`src/rtl/syn_hazard_scoreboard.sv`:
```
// syn_hazard_scoreboard
// Tracks destination registers of instructions in flight after ID and
// resolves, for each source operand of the instruction in ID, whether its
// value can be forwarded (registered select for EX) or whether a load-use
// style bubble is needed (combinational request). Also keeps saturating
// counters of bubble cycles and of issued instructions that forward.
module syn_hazard_scoreboard #(
  parameter int SLOTS    = 3,
  parameter int NUM_SRC  = 2,
  parameter int REG_BITS = 5,
  parameter int SEL_BITS = 3,
  parameter int CNT_BITS = 16
) (
  input  logic                         clk,
  input  logic                         rst,
  input  logic                         en,
  input  logic                         stall_in,
  input  logic                         flush,
  input  logic                         id_valid,
  input  logic [NUM_SRC*REG_BITS-1:0]  id_src,
  input  logic [NUM_SRC-1:0]           id_src_used,
  input  logic                         id_w_en,
  input  logic [REG_BITS-1:0]          id_req_w,
  input  logic [1:0]                   id_lat,
  output logic                         bubble,
  output logic [NUM_SRC*SEL_BITS-1:0]  fwd_sel,
  output logic [SLOTS-1:0]             slot_valid,
  output logic [CNT_BITS-1:0]          stall_count,
  output logic [CNT_BITS-1:0]          fwd_count
);

  // Slot k (1 = youngest). Only the valid bit is reset; the payload is
  // meaningless while its valid bit is low.
  logic [SLOTS:1]      r_vld;
  logic [SLOTS:1]      r_wen;
  logic [REG_BITS-1:0] r_dest [1:SLOTS];
  logic [1:0]          r_lat  [1:SLOTS];

  logic [NUM_SRC*SEL_BITS-1:0] r_fwd_sel;
  logic [CNT_BITS-1:0]         r_stall_cnt;
  logic [CNT_BITS-1:0]         r_fwd_cnt;

  logic [NUM_SRC*SEL_BITS-1:0] w_sel;
  logic [NUM_SRC-1:0]          w_haz;
  logic                        w_bubble;
  logic                        w_issue;
  logic                        w_any_fwd;

  function automatic logic [CNT_BITS-1:0] f_sat_inc(input logic [CNT_BITS-1:0] c);
    f_sat_inc = (&c) ? c : c + 1'b1;
  endfunction

  // Per-source match search: scan oldest matchable slot first so the
  // youngest match overwrites and wins. The WB slot (SLOTS) is excluded
  // because the register file is written before it is read.
  always_comb begin
    w_sel = '0;
    w_haz = '0;
    for (int i = 0; i < NUM_SRC; i++) begin
      for (int k = SLOTS - 1; k >= 1; k--) begin
        if (id_src_used[i] && r_vld[k] && r_wen[k] && (r_dest[k] != '0) &&
            (r_dest[k] == id_src[i*REG_BITS +: REG_BITS])) begin
          if (k < int'(r_lat[k])) begin
            w_haz[i]                        = 1'b1;
            w_sel[i*SEL_BITS +: SEL_BITS]   = '0;
          end else begin
            w_haz[i]                        = 1'b0;
            w_sel[i*SEL_BITS +: SEL_BITS]   = SEL_BITS'(k + 1);
          end
        end
      end
    end
  end

  assign w_bubble  = id_valid & (|w_haz) & ~flush;
  assign w_issue   = id_valid & ~w_bubble & ~stall_in & ~flush;
  assign w_any_fwd = |w_sel;

  // Control state: slot occupancy, registered selects and event counters.
  always_ff @(posedge clk or posedge rst) begin
    if (rst) begin
      r_vld       <= '0;
      r_fwd_sel   <= '0;
      r_stall_cnt <= '0;
      r_fwd_cnt   <= '0;
    end else if (en) begin
      r_vld     <= {r_vld[SLOTS-1:1], w_issue};
      r_fwd_sel <= w_issue ? w_sel : '0;
      if (w_bubble) begin
        r_stall_cnt <= f_sat_inc(r_stall_cnt);
      end
      if (w_issue && w_any_fwd) begin
        r_fwd_cnt <= f_sat_inc(r_fwd_cnt);
      end
    end
  end

  // Slot payload shifts with the valid bits; slot 1 captures ID fields.
  always_ff @(posedge clk) begin
    if (en) begin
      r_wen[1]  <= id_w_en;
      r_dest[1] <= id_req_w;
      r_lat[1]  <= id_lat;
      for (int k = SLOTS; k >= 2; k--) begin
        r_wen[k]  <= r_wen[k-1];
        r_dest[k] <= r_dest[k-1];
        r_lat[k]  <= r_lat[k-1];
      end
    end
  end

  assign bubble      = w_bubble;
  assign fwd_sel     = r_fwd_sel;
  assign slot_valid  = r_vld;
  assign stall_count = r_stall_cnt;
  assign fwd_count   = r_fwd_cnt;

endmodule

```
`config.mk`:
```
export PLATFORM = asap7
export DESIGN_NAME = syn_hazard_scoreboard
export DESIGN_NICKNAME = d
export VERILOG_FILES = /design/src/rtl/syn_hazard_scoreboard.sv
export SDC_FILE = /design/constraint.sdc
export NUM_CORES = 1
export LEC_CHECK = 0
export BUFFER_PORTS_ARGS = -buffer_cell BUFx3_ASAP7_75t_R
export CELL_PAD_IN_SITES_DETAIL_PLACEMENT = 0
export CELL_PAD_IN_SITES_GLOBAL_PLACEMENT = 1
export CORE_MARGIN = 1.2
export CORE_UTILIZATION = 37
export CORNER = WC
export DETAILED_ROUTE_END_ITERATION = 10
export GPL_TIMING_DRIVEN = 0
export PLACE_DENSITY = 0.8
export SLEW_MARGIN = 20
export SYNTH_ARGS = -nofsm -noshare
export SYNTH_HDL_FRONTEND = slang
export SYNTH_SLANG_ARGS = --single-unit
```
`constraint.sdc`:
```
# times in ps, capacitances in fF
create_clock -name clk -period 913 [get_ports clk]
set_input_delay 182.6 -clock clk [delete_from_list [all_inputs] [get_ports clk]]
set_output_delay 182.6 -clock clk [all_outputs]
set_load 2 [all_outputs]
```
==> results of run 1 <==
cells in the final DEF (no fill, tap or decap), drive strengths merged:
| cell type | count |
|---|---|
| BUF | 87 |
| INV | 53 |
| DFFASRHQN | 39 |
| TIEHI | 39 |
| XNOR2 | 39 |
| OR4 | 19 |
| NOR2 | 19 |
| DFFHQN | 16 |
| OR3 | 13 |
| AND2 | 12 |
| AND4 | 11 |
| AO21 | 11 |
| AND3 | 9 |
| NAND2 | 8 |
| OA21 | 8 |
| AOI21 | 7 |
| AND5 | 6 |
| OR2 | 4 |
| XOR2 | 4 |
| OAI21 | 3 |
| OR5 | 3 |
| AO32 | 3 |
| NOR3 | 2 |
| OA22 | 2 |
| TIELO | 2 |
| AOI211 | 1 |
| AO31 | 1 |
| AOI22 | 1 |
| OA211 | 1 |
| AO22 | 1 |
| NAND3 | 1 |
layout make-up:
type / count / share of cell area [%]
plain buffers: 15 / 2.10
clock buffers: 5 / 0.917
inverters: 50 / 3.98
clock inverters: 3 / 0.472
flip-flops and latches: 55 / 34.9
well taps: 80 / 4.19
multi-input cells: 189 / 39.3
tie cells: 41 / 3.22
repair buffers: 67 / 10.8
worst min-delay path by stage:
stage,start,to,depth (start not counted)
2_1_floorplan,r_wen[2]$_DFFE_PP_,r_wen[2]$_DFFE_PP_,1
6_report,r_wen[2]$_DFFE_PP_,r_wen[2]$_DFFE_PP_,1
3_3_place_gp,r_lat[2][0]$_DFFE_PP_,r_lat[2][0]$_DFFE_PP_,1
4_1_cts,r_wen[2]$_DFFE_PP_,r_wen[2]$_DFFE_PP_,1
5_1_grt,r_wen[2]$_DFFE_PP_,r_wen[2]$_DFFE_PP_,1
3_5_place_dp,r_wen[2]$_DFFE_PP_,r_wen[2]$_DFFE_PP_,1
critical path: cells and delay by family, from the launching register on:
kind                   cells  cell delay [ps]
AND/OR/NAND/NOR            4              232
flip-flops                 1              123
AO/OA/AOI/OAI              2               77
buffers and inverters      1               31
synth_stat cells, drive strengths merged, types with 8 or more instances:
cell type / number
BUF: 15
DFFASRHQN: 39
AND2: 12
INV: 50
NOR2: 19
DFFHQN: 16
AND3: 9
AO21: 11
OA21: 8
OR4: 19
OR3: 13
AND4: 11
NAND2: 8
XNOR2: 39
cell families after synthesis:
family | Yosys count
other cells | 2
simple gates | 107
buf+inv | 65
flops | 55
xor+xnor | 43
compound gates | 39
power by group through the flow:
stage	Sequential [W]	Clock (W)	Combinational, W
after global routing	0.0000530	0.0000303	0.0000261
after global placement	0.0000544	0	0.0000240
final	0.0000527	0.0000279	0.0000246
after floorplan	0.0000538	0	0.0000186
after detailed placement	0.0000544	0	0.0000247
after CTS	0.0000527	0.0000287	0.0000248
layer usage:
layer | up-vias | GRT usage [%] | wire length (um)
M5 | 0 | 1.77 | 36
M4 | 38 | 2.19 | 72
M3 | 160 | 11.5 | 406
M1 | 1182 | - | -
M7 | - | 0 | 0
M6 | 0 | 0 | 0
M2 | 1657 | 13.5 | 332
stage by stage:
stage / util, % / instances / hold WS (ps)
detailed placement: 46.6 / 497 / 84.0
floorplan: - / 350 / 79.0
global route: 47.2 / 505 / 87.3
global placement: 46.2 / 494 / 83.7
CTS: 47.2 / 505 / 83.9
finish: 47.2 / 505 / 83.2
registers in the layout, indices dropped and copies added, names as in the netlist:
| signal | flops |
|---|---|
| fwd_count | 16 |
| stall_count | 16 |
| r_dest | 10 |
| fwd_sel | 4 |
| r_lat | 4 |
| slot_valid | 3 |
| r_wen | 2 |
==> impl_metrics.tcl, run 1 <==
set metrics [dict create \
    status "finished clean" \
    drive_gt1_share_pct 33.2 \
    synthTopCellsByArea "DFFASRHQNx1, DFFHQNx1, XNOR2x1" \
    synth_top_area_share_pct 33.0 \
    wire_per_inst_um 1.68 \
    first_pass_iters 4 \
    avgSynthCellArea_um2 0.144 \
    clkLatencyLatePin_ps 87 \
    critPathLaunchType "register" \
    dieArea_um2 180 \
    clockPowerShare_pct 26.5 \
    port-buffer-count 64 \
    grt_max_degree 18 \
    worst_setup_path_end_kind "output pin" \
    clock_path_buffers 2 \
    rr_startpoint "r_dest[1][2]$_DFFE_PP_" \
    r2r-end "fwd_count[5]$_DFFE_PP0P_" \
    pre_cts_slack_ps 194 \
    num_vias 3037 \
    seqPwrFrac_pct 50.1 \
    placed_area_um2 54.9 \
    overflow 0 \
    dieHeight_um 13.4 \
    total_power_w 0.000105 \
    final_antenna_net_count 0 \
    cts_buffers 5 \
    synth_compound_area_share_pct 9.80 \
    synth.distinct_cells 35 \
    final.fill_count 660 \
    place.gp.congestion 0.565 \
    rr_worst_depth 8 \
    via_per_inst 6.01 \
    r2r_slack_ps 320 \
    antenna_cells 0 \
    combPwrFrac_pct 23.4 \
    cts_sinks 55 \
    cp_slowest_stage_delay_ps 123 \
    area_delta_synth_final_pct 24.3 \
    synth_comb_area_leader "simple AND/OR/NAND/NOR gates" \
    p_int_w 0.0000711 \
    worstMarginPinSlew_ps 101 \
    multi_input_area_um2 21.9 \
    htreeDepth 2 \
    holdCritPathClass "reg -> reg" \
    finalInstanceArea_um2 55.7 \
    cts_tree "done" \
    maxSlewViolCount 0 \
    synth-simple-area-share_pct 22.9 \
    track_usage_pct 5.91 \
    hold_viol_final 0 \
    rows 40 \
    yosysTopAreaCell "DFFASRHQNx1" \
    cts_resized 0 \
    die_x_um 13.4 \
    final-setup-viol-count 0 \
    synth_warnings 1 \
    worstPathCellList "AND5x1 > OR3x1 > OR4x1 > AO21x1 > OAI21x1 > AND3x1 > BUFx3" \
    maxCapViolCount 0 \
    synthAdderAreaFrac_pct 0 \
    grt_setup_unrepaired "false" \
    syn_inst 311 \
    grt_pass1_wl_mm 1.40 \
    synth_async_sr_flop_share_pct 70.9 \
    slowest_stage "DFFHQNx1" \
    worstPathMaxFanout 6 \
    ys_seq_elements 55 \
    grt_pass1_vias 2960 \
    fin_skew_ps 7.19 \
    drt-initial-drc-count 34 \
    boundaryPins 68 \
    cp-endpoint "bubble" \
    finalWorstSetupSlack_ps 179 \
    seq_area_um2 19.4 \
    drc 0 \
    layout.nets 450 \
    critical_path_arrival_ps 551 \
    synth_top_flop_cell "DFFASRHQNx1" \
    vdd_ir_drop_max_mv 1.10 \
    dp_hpwl_um 699 \
    synth-xor-area-share_pct 16.1 \
    syn_area_um2 44.8 \
    ys_seq_area_share_pct 43.4 \
    ctsHoldBuffers 0 \
    post-cts-setup-buffers 0 \
    period_share_pct 80.4 \
    slew_headroom_pct 68.5 \
    swShare_pct 31.8 \
    path_clk_slew_ps 48 \
    post-route-min-period_ps 734 \
    core_area_um2 118 \
    routed_wl_um 847 \
    initial_core_util_pct 38.0 \
    power_leakage_nw 643 \
    p_per_area_nw_per_um2 1890 \
    p_sw_w 0.0000335 \
    required_ps 730 \
    ctsRootBufferMaster "BUFx4" \
    fmax_mhz 1360 \
    worstSetupPathType "reg -> out" \
    setup_tns_ps 0 \
    startpoint "r_dest[1][2]$_DFFE_PP_" \
]
No activity file was read; power rests on OpenSTA's default activity.
==> run 2, diff against run 1 <==
==> constraint.sdc (replaced) <==
# times in ps, capacitances in fF
create_clock -name clk -period 680 [get_ports clk]
set_input_delay 136 -clock clk [delete_from_list [all_inputs] [get_ports clk]]
set_output_delay 136 -clock clk [all_outputs]
set_load 2 [all_outputs]
==> run 2 against run 1 <==
Global-route usage hardly changed. Via count grew 1.8%. Register-to-register slack got worse by 260 ps. Clock power up 35%. Critical path depth grew 1. Worst hold slack worse by 32 ps. Total power up 35%. Core utilization increased by 0.58 points. Critical path type unchanged. Highest routed layer unchanged.
==> impl_metrics.tcl, run 2 (synthesized netlist as in run 1, its figures left out) <==
set metrics [dict create \
    status "finished clean" \
    worst_setup_path_end_kind "output pin" \
    p_per_area_nw_per_um2 2520 \
    grt_pass1_vias 2990 \
    cts_sinks 55 \
    layout.nets 459 \
    place.gp.congestion 0.565 \
    fmax_mhz 1500 \
    rr_worst_depth 11 \
    first_pass_iters 4 \
    track_usage_pct 5.95 \
    worstSetupPathType "reg -> out" \
    htreeDepth 2 \
    drive_gt1_share_pct 34.8 \
    seqPwrFrac_pct 49.7 \
    critical_path_arrival_ps 532 \
    final_cell_mix "BUFx3, INVx1, DFFASRHQNx1, TIEHIx1, XNOR2x1" \
    finalWorstSetupSlack_ps 11.6 \
    period_share_pct 98.3 \
    dp_hpwl_um 699 \
    antenna_cells 0 \
    required_ps 544 \
    worstMarginPinSlew_ps 101 \
    maxSlewViolCount 0 \
    via_per_inst 6.01 \
    final_antenna_net_count 0 \
    fin_skew_ps 7.07 \
    combPwrFrac_pct 23.8 \
    final.fill_count 657 \
    maxCapViolCount 0 \
    num_vias 3091 \
    post-route-min-period_ps 668 \
    p_sw_w 0.0000452 \
    hold_viol_final 0 \
    swShare_pct 31.9 \
    initial_core_util_pct 38.0 \
    drc 0 \
    grt_pass1_wl_mm 1.41 \
    dieHeight_um 13.4 \
    clkLatencyLatePin_ps 87 \
    pre_cts_slack_ps 52.7 \
    area_delta_synth_final_pct 25.8 \
    worstPathMaxFanout 6 \
    p_int_w 0.0000960 \
    overflow 0 \
    ctsRootBufferMaster "BUFx4" \
    dieArea_um2 180 \
    wire_per_inst_um 1.66 \
    clock_path_buffers 2 \
    grt_max_degree 18 \
    rows 40 \
    core_area_um2 118 \
    cts_buffers 5 \
    power_leakage_nw 655 \
    port-buffer-count 64 \
    critPathLaunchType "register" \
    cts_tree "done" \
    final_common_cell "BUFx3" \
    total_power_w 0.000142 \
    slew_headroom_pct 68.5 \
    die_x_um 13.4 \
    vdd_ir_drop_max_mv 1.47 \
    holdCritPathClass "in -> async" \
    path_clk_slew_ps 48 \
    routed_wl_um 853 \
    drt-initial-drc-count 29 \
    final-setup-viol-count 0 \
    grt_setup_unrepaired "true" \
    clockPowerShare_pct 26.5 \
    boundaryPins 68 \
]
-- run 2: changes by cell type in the layout (fill, tap and decap cells not counted) --
cell,previous run,this run
BUFx3,66,67
BUFx2,12,20
AO21x2,0,1
AO21x1,11,10
-- run 2: power groups by stage --
stage	clock, W	sequential [W]	combinational (W)
3_5_place_dp	0	0.0000729	0.0000330
5_1_grt	0.0000407	0.0000710	0.0000358
6_report	0.0000376	0.0000705	0.0000338
2_1_floorplan	0	0.0000722	0.0000249
4_1_cts	0.0000386	0.0000705	0.0000340
3_3_place_gp	0	0.0000730	0.0000321
-- run 2: what timing repair did --
action	in CTS	in global routing
setup buffers	6	3
resized for setup	1	1
pin swaps	1	5
endpoints found under the setup margin	1	1
hold buffers	0	0
-- run 2: path summary, 6_finish.rpt --
check / startpoint / to / slack, ps
hold reg to reg: r_wen[2]$_DFFE_PP_ / r_wen[2]$_DFFE_PP_ / 84
setup reg to reg: r_dest[1][2]$_DFFE_PP_ / fwd_count[5]$_DFFE_PP0P_ / 60
setup / recovery: r_dest[1][2]$_DFFE_PP_ / bubble / 12
hold / removal: rst / stall_count[11]$_DFFE_PP0P_ / 51
min in group clk: id_req_w[1] / r_dest[1][1]$_DFFE_PP_ / 70
max in group asynchronous: rst / slot_valid[0]$_DFFE_PP0P_ / 475
-- run 2: critical path, cell delays in order (launching register included) --
cell	delay, ps
DFFHQNx1	118
BUFx3	44
OAI21x1	13
OR5x1	83
OR2x2	47
AO21x2	48
OAI21x1	17
AND3x1	44
BUFx3	31
-- run 2: layer usage --
layer	wire length, um	vias to the layer above	global-route usage (%)
M1	-	1200	-
M2	333	1688	13.6
M3	409	164	11.6
M4	74	39	2.19
M5	36	0	1.77
M6	0	0	0
M7	0	-	0
-- run 2: area by class of cell --
class                   instances  area, um2  share of cell area (%)
clock inverters                 3      0.262                   0.466
multi-input cells             189       21.9                    38.9
well taps                      80       2.33                    4.14
plain buffers                  15       1.17                    2.07
tie cells                      41       1.79                    3.18
clock buffers                   5      0.510                   0.906
flip-flops and latches         55       19.4                    34.5
repair buffers                 76       6.71                    11.9
inverters                      50       2.22                    3.93
-- run 2: stage by stage --
step,hold WS [ps],util [%],area (um2),instances,setup TNS (ps)
floorplan,79.0,-,46.5,350,0
finish,51.5,47.8,56.3,514,0
global placement,83.7,46.2,54.4,494,0
detailed placement,84.0,46.6,54.9,497,0
global route,45.7,47.8,56.3,514,-6.13
CTS,49.2,47.6,56.1,511,0
==> run 3, diff against run 2 <==
--- a/config.mk
+++ b/config.mk
@@ -12,8 +12,7 @@
 export CORE_UTILIZATION = 37
 export CORNER = WC
 export DETAILED_ROUTE_END_ITERATION = 10
-export GPL_TIMING_DRIVEN = 0
-export PLACE_DENSITY = 0.8
+export PLACE_DENSITY = 0.83
 export SLEW_MARGIN = 20
 export SYNTH_ARGS = -nofsm -noshare
 export SYNTH_HDL_FRONTEND = slang
==> constraint.sdc (replaced) <==
# times in ps, capacitances in fF
create_clock -name clk -period 550 [get_ports clk]
set_input_delay 110 -clock clk [delete_from_list [all_inputs] [get_ports clk]]
set_output_delay 110 -clock clk [all_outputs]
set_load 2 [all_outputs]
==> run 3 against run 2 <==
The run now ends with negative setup slack unresolved. Worst setup slack got worse by 97 ps. Largest power group unchanged. Critical path type unchanged. Count of clock-buffer cells in the layout increased by 2. Largest cell class unchanged. Sequential share of layout area decreased by 2.6 points.
==> impl_metrics.tcl, run 3 (synthesized netlist as in run 1, its figures left out) <==
set metrics [dict create \
    routed_wl_um 923 \
    required_ps 440 \
    hold_viol_final 0 \
    worstMarginPinSlew_ps 157 \
    p_per_area_nw_per_um2 3130 \
    clkLatencyLatePin_ps 87 \
    p_int_w 0.000135 \
    placed_area_um2 56.9 \
    seqPwrFrac_pct 45.3 \
    grt_pass1_vias 3103 \
    finalWorstSetupSlack_ps -85.7 \
    cts_sinks 55 \
    cp_slowest_stage_delay_ps 115 \
    grt_pass1_wl_mm 1.48 \
    critical_path_arrival_ps 526 \
    track_usage_pct 6.33 \
    worstPathMaxFanout 5 \
    worstSetupPathType "reg -> out" \
    core_area_um2 118 \
    area_delta_synth_final_pct 36.1 \
    place.gp.congestion 0.574 \
    ctsRootBufferMaster "BUFx4" \
    worstPathCellList "XNOR2x1 > OR4x1 > OR4x1 > AOI22x1 > BUFx3 > OAI21x1 > AND3x1 > BUFx3" \
    period_share_pct 116 \
    violations "negative setup slack" \
    wl_m2_um 336 \
    holdCritPathClass "in -> async" \
    grt_setup_unrepaired "true" \
    worst_setup_path_end_kind "output pin" \
    boundaryPins 68 \
    slowest_stage "DFFHQNx1" \
    finalInstanceArea_um2 61.0 \
    power_leakage_nw 771 \
    pre_cts_slack_ps -37.1 \
    path_clk_slew_ps 47 \
    wire_per_inst_um 1.65 \
    dieHeight_um 13.4 \
    overflow 0 \
    critPathLaunchType "register" \
    final-setup-viol-count 35 \
    slew_headroom_pct 50.9 \
    htreeDepth 2 \
    clockPowerShare_pct 30.7 \
    maxCapViolCount 0 \
    p_sw_w 0.0000551 \
    initial_core_util_pct 38.0 \
    rows 40 \
    status "finished, violations left" \
    port-buffer-count 65 \
    fin_skew_ps 7.87 \
    drc 0 \
    final_common_cell "BUFx3" \
    setup_tns_ps -1044 \
    maxSlewViolCount 0 \
    dieArea_um2 180 \
    drt-initial-drc-count 58 \
    combPwrFrac_pct 24.0 \
    wl_m4_um 79 \
    m3_wirelength_um 470 \
    cts_tree "done" \
    first_pass_iters 3 \
    drive_gt1_share_pct 41.5 \
    num_vias 3268 \
    fmax_mhz 1570 \
    finish.utilization_pct 51.8 \
    final_cell_mix "BUFx3, BUFx2, INVx1" \
    layout.nets 504 \
    vdd_ir_drop_max_mv 1.51 \
    antenna_cells 0 \
    via_per_inst 5.85 \
    grt_max_degree 20 \
    clock_path_buffers 2 \
    dp_hpwl_um 723 \
    cts_buffers 5 \
    post-route-min-period_ps 636 \
    r2r_slack_ps -50 \
    swShare_pct 28.9 \
    final_antenna_net_count 0 \
    die_x_um 13.4 \
]
==> run 3: changes by cell type in the layout (fill, tap and decap cells not counted), moves of 2 or more <==
cell / delta
BUFx3: +8
NOR2x2: +2
NOR2x1: -2
BUFx2: +32
BUFx6f: +5
==> run 3: what timing repair did <==
action,4_1_cts,5_1_grt
pin swaps,9,17
setup buffers,13,12
hold buffers,0,0
setup endpoints to repair,11,32
gates resized for setup,9,9
cloned,1,0
==> run 3: worst paths after layout <==
path	startpoint	endpoint	cells past startpoint
max	r_dest[1][1]$_DFFE_PP_	bubble	8
min	rst	fwd_count[8]$_DFFE_PP0P_	2
max reg2reg	r_dest[1][1]$_DFFE_PP_	fwd_count[14]$_DFFE_PP0P_	11
min reg2reg	r_lat[2][0]$_DFFE_PP_	r_lat[2][0]$_DFFE_PP_	1
max in group asynchronous	rst	stall_count[4]$_DFFE_PP0P_	3
min in group clk	id_req_w[3]	r_dest[1][3]$_DFFE_PP_	2
==> run 3: worst max-delay path, delay by kind of cell (launching register included) <==
kind                      cells  cell delay (ps)
AOI/OAI and AO/OA             2               48
xor gates and xnor gates      1               45
buffers and inverters         2               65
DFF                           1              115
and+or+nand+nor               3              164
==> run 3: power groups by stage <==
stage	registers (W)	logic, W	clock network (W)
finish	0.0000865	0.0000457	0.0000585
global route	0.0000870	0.0000481	0.0000621
CTS	0.0000867	0.0000443	0.0000590
detailed placement	0.0000895	0.0000431	0
global placement	0.0000895	0.0000421	0
floorplan	0.0000892	0.0000307	0
==> run 3: per-stage QoR <==
step / std cells / power [W] / hold slack, ps
after detailed placement: 525 / 0.000133 / 84.4
after floorplan: 350 / 0.000120 / 79.0
after global routing: 559 / 0.000197 / 30.9
final: 559 / 0.000191 / 32.2
after global placement: 523 / 0.000132 / 82.9
after CTS: 547 / 0.000190 / 32.9
==> run 3: layer usage <==
layer  part of all wire, %  track usage [%]
M2                      36             13.3
M3                      51             13.1
M4                     8.6             2.32
M5                     4.0             2.09
M6                       0                0
M7                       0                0
==> run 3: area by class of cell <==
| cell class | instances | area [um2] |
|---|---|---|
| clock inverters | 1 | 0.0729 |
| well taps | 80 | 2.33 |
| clock buffers | 7 | 1.02 |
| inverters | 50 | 2.22 |
| fillers | 663 | 56.8 |
| repair buffers | 135 | 11.6 |
| multi-input cells | 190 | 22.4 |
| tie cells | 41 | 1.79 |
| flip-flops and latches | 55 | 19.4 |
